## src/rtl/sync_frame_tx.sv

```systemverilog
// Serial frame transmitter: sync pattern, MSB-first payload, optional even parity
// (SYNC_FRAME_TX_PARITY_EN), then zero gap bits. Feeds the 1011 sync detector.
module sync_frame_tx #(
  parameter int                DATA_W   = 8,
  parameter int                SYNC_W   = 4,
  parameter logic [SYNC_W-1:0] SYNC_PAT = 4'b1011,
  parameter int                GAP_LEN  = 2
) (
  input  logic              clk,
  input  logic              rst_n,
  input  logic [DATA_W-1:0] data_in,
  input  logic              load,
  output logic              ready,
  output logic              x,
  output logic              busy,
  output logic              done
);

`ifdef SYNC_FRAME_TX_PARITY_EN
  localparam int PAR_W = 1;
`else
  localparam int PAR_W = 0;
`endif
  localparam int TOT_W = SYNC_W + DATA_W + PAR_W;
  localparam int MAXL1 = (SYNC_W > DATA_W + 1) ? SYNC_W : DATA_W + 1;
  localparam int MAXL  = (MAXL1 > GAP_LEN) ? MAXL1 : GAP_LEN;
  localparam int CW    = $clog2(MAXL + 1);

  typedef enum logic [2:0] {
    IDLE,
    SYNC,
    DATA,
`ifdef SYNC_FRAME_TX_PARITY_EN
    PAR,
`endif
    GAP
  } state_t;

  state_t            state_q, state_d;
  logic [CW-1:0]     cnt_q, cnt_d;
  logic [TOT_W-1:0]  fr_q, fr_d;
  logic              x_q, x_d;
  logic [TOT_W-1:0]  frame_w;

`ifdef SYNC_FRAME_TX_PARITY_EN
  assign frame_w = {SYNC_PAT, data_in, ^data_in};
`else
  assign frame_w = {SYNC_PAT, data_in};
`endif

  // x is registered, so each state computes the bit for the cycle it leads into;
  // the frame shift register always holds the next bit to send at its MSB.
  always_comb begin
    state_d = state_q;
    cnt_d   = cnt_q;
    fr_d    = fr_q;
    x_d     = 1'b0;
    case (state_q)
      IDLE: begin
        cnt_d = '0;
        if (load) begin
          state_d = SYNC;
          cnt_d   = CW'(SYNC_W - 1);
          x_d     = frame_w[TOT_W-1];
          fr_d    = frame_w << 1;
        end
      end
      SYNC: begin
        x_d  = fr_q[TOT_W-1];
        fr_d = fr_q << 1;
        if (cnt_q == '0) begin
          state_d = DATA;
          cnt_d   = CW'(DATA_W - 1);
        end else begin
          cnt_d = cnt_q - 1'b1;
        end
      end
      DATA: begin
        if (cnt_q == '0) begin
`ifdef SYNC_FRAME_TX_PARITY_EN
          state_d = PAR;
          cnt_d   = '0;
          x_d     = fr_q[TOT_W-1];
          fr_d    = fr_q << 1;
`else
          state_d = GAP;
          cnt_d   = CW'(GAP_LEN - 1);
`endif
        end else begin
          cnt_d = cnt_q - 1'b1;
          x_d   = fr_q[TOT_W-1];
          fr_d  = fr_q << 1;
        end
      end
`ifdef SYNC_FRAME_TX_PARITY_EN
      PAR: begin
        state_d = GAP;
        cnt_d   = CW'(GAP_LEN - 1);
      end
`endif
      GAP: begin
        if (cnt_q == '0) begin
          state_d = IDLE;
          cnt_d   = '0;
        end else begin
          cnt_d = cnt_q - 1'b1;
        end
      end
      default: begin
        state_d = IDLE;
        cnt_d   = '0;
      end
    endcase
  end

  always_ff @(posedge clk) begin
    if (!rst_n) begin
      state_q <= IDLE;
      cnt_q   <= '0;
      fr_q    <= '0;
      x_q     <= 1'b0;
    end else begin
      state_q <= state_d;
      cnt_q   <= cnt_d;
      fr_q    <= fr_d;
      x_q     <= x_d;
    end
  end

  assign x     = x_q;
  assign ready = (state_q == IDLE);
  assign busy  = (state_q != IDLE);
  assign done  = (state_q == GAP) && (cnt_q == CW'(GAP_LEN - 1));

endmodule

```

## config.mk

```make
export PLATFORM = ihp-sg13g2
export DESIGN_NAME = sync_frame_tx
export DESIGN_NICKNAME = d
export VERILOG_FILES = /design/src/rtl/sync_frame_tx.sv
export SDC_FILE = /design/constraint.sdc
export NUM_CORES = 1
export LEC_CHECK = 0
export ABC_AREA = 1
export BUFFER_PORTS_ARGS = -buffer_cell sg13g2_buf_2
export CELL_PAD_IN_SITES_DETAIL_PLACEMENT = 1
export CELL_PAD_IN_SITES_GLOBAL_PLACEMENT = 1
export CORE_MARGIN = 20
export CORE_UTILIZATION = 30
export DETAILED_ROUTE_END_ITERATION = 10
export GPL_ROUTABILITY_DRIVEN = 0
export GPL_TIMING_DRIVEN = 1
export PLACE_DENSITY_LB_ADDON = 0.12
export SLEW_MARGIN = 30
export SYNTH_ARGS = -nofsm -noshare
export SYNTH_HDL_FRONTEND = slang
export SYNTH_SLANG_ARGS = --single-unit
```

## constraint.sdc

```tcl
create_clock -name clk -period 0.9 [get_ports clk]
set_input_delay 0.09 -clock clk [delete_from_list [all_inputs] [get_ports clk]]
set_output_delay 0.09 -clock clk [all_outputs]
set_load 0.005 [all_outputs]
```

==> results.toml, run 1 <==
[run_status]
status = "completed"

[yosys]
ys_ff_latch = 18
yosys.cell_types.count = 19
yosysWarnings = 1
synth_comb_area_leader = "simple AND/OR/NAND/NOR gates"
synthCells = 137
synthMuxAreaShare_pct = 0
ys_seq_area_share_pct = 46.3
synth_area_per_cell_um2 = 13.9
yosys.area_share.simple_pct = 33.1
synth_compound_area_share_pct = 7.72
syn-cell-area_um2 = 1900
synth_xor_xnor_area_share_pct = 2.29

[cells_and_area]
n_antenna_cell = 0
final_common_cell = "nand2_1"
syn_to_final_growth_pct = 26.7
num-nets-final = 200
final_cell_count_no_fill = 189
final_util_pct = 40.3
most-common-layout-cells = "25 x nand2_1, 23 x buf_2, 18 x inv_1, 18 x tiehi"
drive_above_1_share_pct = 29.6

[worst_hold_path]
hold_end = "cnt_q[3]$_SDFF_PN0_"
worstHoldStart = "rst_n"
hold_depth = 3
hold_path.class = "input pin to flip-flop"

[die]
initial_core_util_pct = 31.8
die-area_um2 = 14300
die_y_um = 120
core_area_um2 = 5990
die_w_um = 120
ioPinCount = 15
rows = 20
well_tap_count = 0

[sta]
skew_ns = 0.00529
fin_crit_ns = 0.890
slew_violations = 0
rsz0062_at_grt = "true"
hold_viol = 0
final-setup-viol-count = 0
fin_ws_ns = 0.00998
slew_headroom_pct = 93.7
tightest_slew_ns = 0.158
fmax_mhz = 1120
min_period_over_period_pct = 98.9
fanout_violations = 0

[global_route]
grt_first_pass_wirelength_um = 6280
grt.total_usage_pct = 4.06
grt_max_degree = 9
grt-ovfl-total = 0
antenna_found_initial = 0
grt_pass1_vias = 1072

[setup_path]
worst_setup_path_end_kind = "flip-flop"
cp_slowest_cell = "dfrbpq_2"
required_ns = 0.98
r2r_cells = 6
path_cells = "xnor2_1 -> buf_4 -> nor2_1 -> a21oi_2 -> nand2_2 -> nor2b_1"
cpPeakStageDelay_ns = 0.21
r2r-end = "fr_q[4]$_SDFFE_PN0P_"
crit_arrival_ns = 0.97
worst-path-buf-inv = 1
path_max_fanout = 8
cpLargestDelayFamily = "flip-flops"
r2r_slack_ns = 0.01
timing.rr.start = "state_q[1]$_SDFFE_PN0P_"
worstSetupStartpointType = "flip-flop"
crit_type = "flip-flop to flip-flop"
crit_start = "state_q[1]$_SDFFE_PN0P_"

[power_and_ir_drop]
leakage_uw = 0.213
seqPwrFrac_pct = 44.9
p_int_uw = 2400
vdd_drop_max_mv = 12.1
p_per_area_nw_per_um2 = 1460
swShare_pct = 31.7
p_clk_share_pct = 11.5
p_comb_share_pct = 43.5
p_switching_uw = 1110

[route]
routed_wl_um = 3880
route.detailed.drc = 0
vias = 959
routed_via_density = 5.07
antenna_left = 0
drtPass1Iterations = 4
wire_per_inst_um = 20.6
drtIter0Drc = 39

[clock_network]
h-tree-depth = 2
path_clk_slew_ns = 0.04
root_buffer = "buf_4"
cts_hold_buf = 0
cts.path.max_buffers = 2
cts_tree = "built"
cts.sinks = 18
cts_buffers = 5
clock_latency_ns = 0.19

[flow_run]
timing.max_cap.violations = 0

[placed_design]
dp_slack_ns = -0.0316
portBuffers = 14
placed_cells = 180
hpwlAfterDp_um = 2990
## sequential cells by signal, indices dropped and copies added, names as in the netlist
signal / count
fr_q: 11
cnt_q: 4
state_q: 2
x: 1
## how the worst max path moves through the flow
stage	to	slack (ns)	cells past startpoint
after floorplan	fr_q[2]$_SDFFE_PN0P_	-0.03	6
after global placement	fr_q[2]$_SDFFE_PN0P_	-0.007	7
after detailed placement	fr_q[5]$_SDFFE_PN0P_	-0.03	6
after CTS	done	-0.02	4
after global routing	fr_q[4]$_SDFFE_PN0P_	-0.08	6
final	fr_q[4]$_SDFFE_PN0P_	0.01	6
## per-layer routing
metal / routed length [µm] / track usage, % / part of all wire, % / vias to the layer above
Metal5: 0 / 0 / 0 / -
Metal2: 2260 / 10.8 / 58 / 423
Metal1: - / - / - / 532
Metal4: 14 / 0 / 0.36 / 0
Metal3: 1610 / 6.02 / 41 / 4
## worst min-delay path: stages
cell and delay, ns:
buf_2 0.08, nand3_1 0.05, a21oi_1 0.03
## cell type report
type / count / area, µm²
Sequential cell: 18 / 891
Clock buffer: 5 / 72.6
Clock inverter: 2 / 10.9
Inverter: 17 / 94.3
Tie cell: 18 / 131
Timing Repair Buffer: 35 / 318
Multi-Input combinational cell: 94 / 895
Fill cell: 456 / 3580
## repair_timing
action,in CTS,in global routing
setup buffers,2,0
setup endpoints to repair,15,16
resized for setup,11,13
pin swaps,2,3
hold endpoints to repair,0,0
## cell families after synthesis
group	Yosys count
flip-flops	18
AND/OR/NAND/NOR	76
buffers and inverters	24
other	1
XOR/XNOR	3
AO/OA/AOI/OAI	15
## power by group through the flow
stage	clock (µW)	combinational [µW]	sequential, µW
6_report	405	1530	1580
5_1_grt	463	1720	1600
2_1_floorplan	0	1080	1560
3_5_place_dp	0	1370	1580
3_3_place_gp	0	1350	1580
4_1_cts	425	1460	1570
## synth_stat cells
master | instances | area share, %
dfrbpq_1 | 18 | 46
a21oi_1 | 11 | 5.2
nor2b_1 | 11 | 5.2
a21oi_2 | 2 | 1.5
nand4_1 | 12 | 6.9
tiehi | 1 | 0.38
xor2_1 | 1 | 0.76
nand2b_1 | 1 | 0.48
buf_2 | 1 | 0.48
o21ai_1 | 2 | 0.95
nor4_1 | 1 | 0.57
nand3_1 | 3 | 1.4
nor2_1 | 17 | 6.5
buf_1 | 3 | 1.1
nand2_2 | 1 | 0.57
buf_8 | 3 | 3.7
inv_1 | 17 | 4.9
nand2_1 | 30 | 11
xnor2_1 | 2 | 1.5
## through the flow
step / cell area (µm²) / total power [µW] / hold WS [ns] / TNS [ns]
floorplan: 2060 / 2640 / 0.182 / -0.288
global placement: 2230 / 2930 / 0.286 / -0.00670
detailed placement: 2230 / 2950 / 0.297 / -0.0575
CTS: 2360 / 3460 / 0.0994 / -0.0160
global route: 2410 / 3780 / 0.104 / -0.651
finish: 2410 / 3510 / 0.101 / 0
Power figures use the tool's default switching activity.
==> run 2: changes to the inputs <==
Clock period 0.9 ns to 1 ns, I/O delays scaled along.
==> run 2 against run 1 <==
  * Clock skew up 0.0019 ns
  * Die area is the same
  * Highest routed layer unchanged
  * Non-clock buffer count shrank 2
  * Global-route usage decreased by 0.12 points
  * First-iteration DRC count decreased by 41%
  * Largest power group unchanged
  * Largest cell class is now registers
==> results.toml, run 2 (synthesis results as in run 1) <==
[power_and_ir_drop]
vdd_drop_max_mv = 7.98
swShare_pct = 30.9
leakage_uw = 0.217
p_per_area_nw_per_um2 = 1310
seqPwrFrac_pct = 45.4
p_switching_uw = 954
p_comb_share_pct = 42.9
p_int_uw = 2130
p_clk_share_pct = 11.7

[global_route]
grt-ovfl-total = 0
grt_max_degree = 9
grt_first_pass_wirelength_um = 6140
grt_pass1_vias = 1041
grt.total_usage_pct = 3.93
antenna_found_initial = 0

[route]
route.metal4.wl_um = 5
vias = 955
route.detailed.drc = 0
drtIter0Drc = 23
routed_via_density = 5.11
antenna_left = 0
drtPass1Iterations = 4
drt-metal2-wl_um = 2190
dr_wl_metal3_um = 1560
routed_wl_um = 3750
wire_per_inst_um = 20.1

[cells_and_area]
drive_above_1_share_pct = 18.7
n_antenna_cell = 0
reg.largest.list = "fr_q: 11 flops, cnt_q: 4 flops, state_q: 2 flops"
syn_to_final_growth_pct = 23.6
fillers = 460
num-nets-final = 198
multi_input_area_um2 = 844
fin_area_um2 = 2350
most-common-layout-cells = "29 x nand2_1, 19 x inv_1, 18 x tiehi, 18 x buf_2, 17 x dfrbpq_1"
largest_register_ffs = 11
final_common_cell = "nand2_1"
final-seq-area_um2 = 884
top_register = "fr_q"
final_util_pct = 39.3

[setup_path]
cpPeakStageDelay_ns = 0.20
crit_arrival_ns = 1.00
worstSetupStartpointType = "flip-flop"
worst_setup_path_end_kind = "flip-flop"
required_ns = 1.07
crit_type = "flip-flop to flip-flop"
path_max_fanout = 7
r2r_slack_ns = 0.07
cp_slowest_cell = "dfrbpq_1"
path_cells = "buf_2 -> nand2_1 -> buf_2 -> buf_8 -> nand4_1 -> nand2_1 -> nor2b_1"

[clock_network]
cts_hold_buf = 0
cts.path.max_buffers = 2
root_buffer = "buf_4"
cts.sinks = 18
clock_latency_ns = 0.19
cts_buffers = 5
path_clk_slew_ns = 0.04
h-tree-depth = 2
cts_tree = "built"

[sta]
fanout_violations = 0
skew_ns = 0.00715
slew_violations = 0
slew_headroom_pct = 92.3
tns_ns = 0
tightest_slew_ns = 0.192
fmax_mhz = 1070
fin_crit_ns = 0.933
hold_viol = 0
min_period_over_period_pct = 93.3
rsz0062_at_grt = "true"
final-setup-viol-count = 0

[placed_design]
portBuffers = 14
dpl-instance-area_um2 = 2220
hpwlAfterDp_um = 2960

[die]
rows = 20
die_y_um = 120
die_w_um = 120
die-area_um2 = 14300
initial_core_util_pct = 31.8
ioPinCount = 15
well_tap_count = 0
core_area_um2 = 5990

[worst_hold_path]
hold_path.class = "input pin to flip-flop"

[run_status]
status = "completed"

[flow_run]
timing.max_cap.violations = 0
-- run 2: cell count changes in the layout (fill, tap and decap cells not counted), sizes merged --
cell	change
buf	-2
-- run 2: final timing paths --
path / start / depth (start not counted) / endpoint
worst min-delay path: data_in[0] / 3 / fr_q[1]$_SDFFE_PN0P_
worst max-delay path: state_q[0]$_SDFFE_PN0P_ / 7 / fr_q[6]$_SDFFE_PN0P_
worst max register to register: state_q[0]$_SDFFE_PN0P_ / 7 / fr_q[6]$_SDFFE_PN0P_
worst min register to register: cnt_q[3]$_SDFF_PN0_ / 2 / cnt_q[3]$_SDFF_PN0_
-- run 2: layout make-up --
type,instances,area share [%]
clock buffers,5,3.08
clock inverters,2,0.463
inverters,17,3.93
multi-input cells,94,35.9
flip-flops and latches,18,37.5
tie cells,18,5.55
repair buffers,33,13.6
-- run 2: stage by stage --
| step | cells | hold slack [ns] | setup WS (ns) | total power [µW] |
|---|---|---|---|---|
| 3_5_place_dp | 177 | 0.299 | 0.000844 | 2670 |
| 4_1_cts | 185 | 0.125 | 0.0233 | 3060 |
| 5_1_grt | 187 | 0.137 | -0.0271 | 3310 |
| 2_1_floorplan | 154 | 0.192 | 0.0550 | 2330 |
| 6_report | 187 | 0.127 | 0.0674 | 3080 |
| 3_3_place_gp | 177 | 0.284 | 0.00543 | 2640 |
-- run 2: metal layers --
metal   part of all wire (%)  vias up  track usage (%)
Metal2                    58      419             10.3
Metal5                     0        -                0
Metal3                    42        3             5.97
Metal1                     -      533                -
Metal4                  0.13        0                0
-- run 2: power groups by stage --
stage          registers, µW  clock network, µW  logic, µW
2_1_floorplan           1400                  0        927
3_3_place_gp            1410                  0       1240
3_5_place_dp            1410                  0       1250
4_1_cts                 1400                381       1280
5_1_grt                 1420                408       1480
6_report                1400                362       1320
-- run 2: repair_timing --
| item | in CTS | in global routing |
|---|---|---|
| setup buffers | 1 | 2 |
| setup endpoints to repair | 6 | 10 |
| pin swaps | 1 | 2 |
| gates cloned | 0 | 0 |
| gates resized for setup | 1 | 6 |
-- run 2: worst max-delay path, delay by kind of cell (launching register included) --
family	cells	cell delay, ns
simple gates	4	0.27
buf+inv	3	0.35
flops	1	0.20
==> run 3: changes to the inputs <==
Settings changed: REMOVE_ABC_BUFFERS set to 1.
==> run 3 against run 2 <==
  * Total power rose by 7.9%
  * Via count grew 6.6%
  * Cell count up 6.4%
  * Core utilization increased by 2.4 points
  * Design area increased by 6.2%
  * Non-clock buffer count rose by 12
  * Combinational power increased by 17%
  * Fmax down 2.0%
  * Register-to-register slack got worse by 0.02 ns
  * Critical endpoint is now fr_q[10]$_SDFFE_PN0P_
==> results.toml, run 3 (synthesis results as in run 1) <==
[clock_network]
path_clk_slew_ns = 0.04
root_buffer = "buf_4"
clock_latency_ns = 0.19
cts_buffers = 5
cts_tree = "built"
cts_hold_buf = 0
cts.sinks = 18
h-tree-depth = 2
cts.path.max_buffers = 2

[die]
die_w_um = 120
core_area_um2 = 5990
die-area_um2 = 14300
ioPinCount = 15
well_tap_count = 0
die_y_um = 120
rows = 20
initial_core_util_pct = 31.8

[setup_path]
worst_setup_path_end_kind = "flip-flop"
r2r-end = "fr_q[10]$_SDFFE_PN0P_"
crit_type = "flip-flop to flip-flop"
path_max_fanout = 6
r2r_cells = 8
crit_arrival_ns = 1.02
r2r_slack_ns = 0.05
crit_start = "state_q[1]$_SDFFE_PN0P_"
timing.rr.start = "state_q[1]$_SDFFE_PN0P_"
crit_end = "fr_q[10]$_SDFFE_PN0P_"
worstSetupStartpointType = "flip-flop"
required_ns = 1.07

[placed_design]
hpwlAfterDp_um = 3040
dp_slack_ns = -0.0201
dpl-instance-area_um2 = 2240
portBuffers = 14

[cells_and_area]
final_common_cell = "nand2_1"
drive_above_1_share_pct = 23.6
n_antenna_cell = 0
most-common-layout-cells = "26 x nand2_1, 22 x buf_2, 18 x inv_1, 18 x tiehi, 18 x buf_1"
largest_register_ffs = 11
final_util_pct = 41.7
final-seq-area_um2 = 889
fin_area_um2 = 2500
fillers = 465
num-nets-final = 210
syn_to_final_growth_pct = 31.3
multi_input_area_um2 = 853
reg.largest.list = "fr_q: 11 flops, cnt_q: 4 flops, state_q: 2 flops"
top_register = "fr_q"

[sta]
slew_headroom_pct = 94.2
final-setup-viol-count = 0
fanout_violations = 0
slew_violations = 0
tightest_slew_ns = 0.145
min_period_over_period_pct = 95.2
whs_ns = 0.104
skew_ns = 0.00424
fin_crit_ns = 0.952
fin_ws_ns = 0.0485
fmax_mhz = 1050
hold_viol = 0

[route]
drtIter0Drc = 53
wire_per_inst_um = 20.1
vias = 1018
route.detailed.drc = 0
routed_via_density = 5.12
antenna_left = 0
drtPass1Iterations = 4
routed_wl_um = 3990

[power_and_ir_drop]
vdd_drop_max_mv = 11.7
leakage_uw = 0.207
design_power_total_uw = 3330
p_per_area_nw_per_um2 = 1330

[global_route]
grt-ovfl-total = 0
grt_max_degree = 9
grt_pass1_vias = 1093
grt.total_usage_pct = 4.14
grt_first_pass_wirelength_um = 6430
antenna_found_initial = 0

[worst_hold_path]
hold_path.class = "input pin to flip-flop"

[run_status]
status = "completed"

[flow_run]
timing.max_cap.violations = 0
-- run 3: per-layer routing --
layer / up-vias / wire length (µm) / track usage (%) / share of wire, %
Metal5: - / 0 / 0 / 0
Metal4: 0 / 60 / 0 / 1.5
Metal3: 15 / 1620 / 6.25 / 41
Metal2: 445 / 2310 / 10.9 / 58
Metal1: 558 / - / - / -
-- run 3: repair_timing --
action,CTS,global route
setup endpoints to repair,10,12
gates resized for setup,3,19
setup buffers,0,12
pin swaps,1,5
-- run 3: critical path, stage by stage (launching register included) --
cell and delay (ns):
dfrbpq_1 0.21, inv_2 0.06, nor2_1 0.10, nand2_2 0.09
buf_1 0.09, buf_1 0.12, nand4_1 0.06, nand2_1 0.05
nor2b_1 0.06
-- run 3: power by group --
part           total [µW]  internal (µW)  switching, µW
sequential           1430           1340           88.3
clock                 361            190            171
combinational        1540            779            760
-- run 3: worst min path at each step --
stage                              from  slack [ns]  cells after the start                     to
floorplan                         rst_n        0.19                      2  fr_q[10]$_SDFFE_PN0P_
global route                      rst_n        0.12                      3  fr_q[11]$_SDFFE_PN0P_
detailed placement  cnt_q[3]$_SDFF_PN0_        0.30                      2    cnt_q[3]$_SDFF_PN0_
global placement    cnt_q[3]$_SDFF_PN0_        0.29                      2    cnt_q[3]$_SDFF_PN0_
finish                            rst_n        0.10                      3  fr_q[11]$_SDFFE_PN0P_
CTS                               rst_n        0.10                      3  fr_q[11]$_SDFFE_PN0P_
-- run 3: through the flow --
stage / std cells / setup TNS (ns)
after global routing: 199 / -0.0889
after global placement: 180 / 0
after detailed placement: 180 / -0.0587
after floorplan: 147 / -0.797
after CTS: 187 / 0
final: 199 / 0
-- run 3: area by class of cell --
type / instances / area share, %
repair buffers: 45 / 17.9
clock buffers: 5 / 2.90
tie cells: 18 / 5.23
inverters: 17 / 3.78
multi-input cells: 94 / 34.1
flip-flops and latches: 18 / 35.6
clock inverters: 2 / 0.436
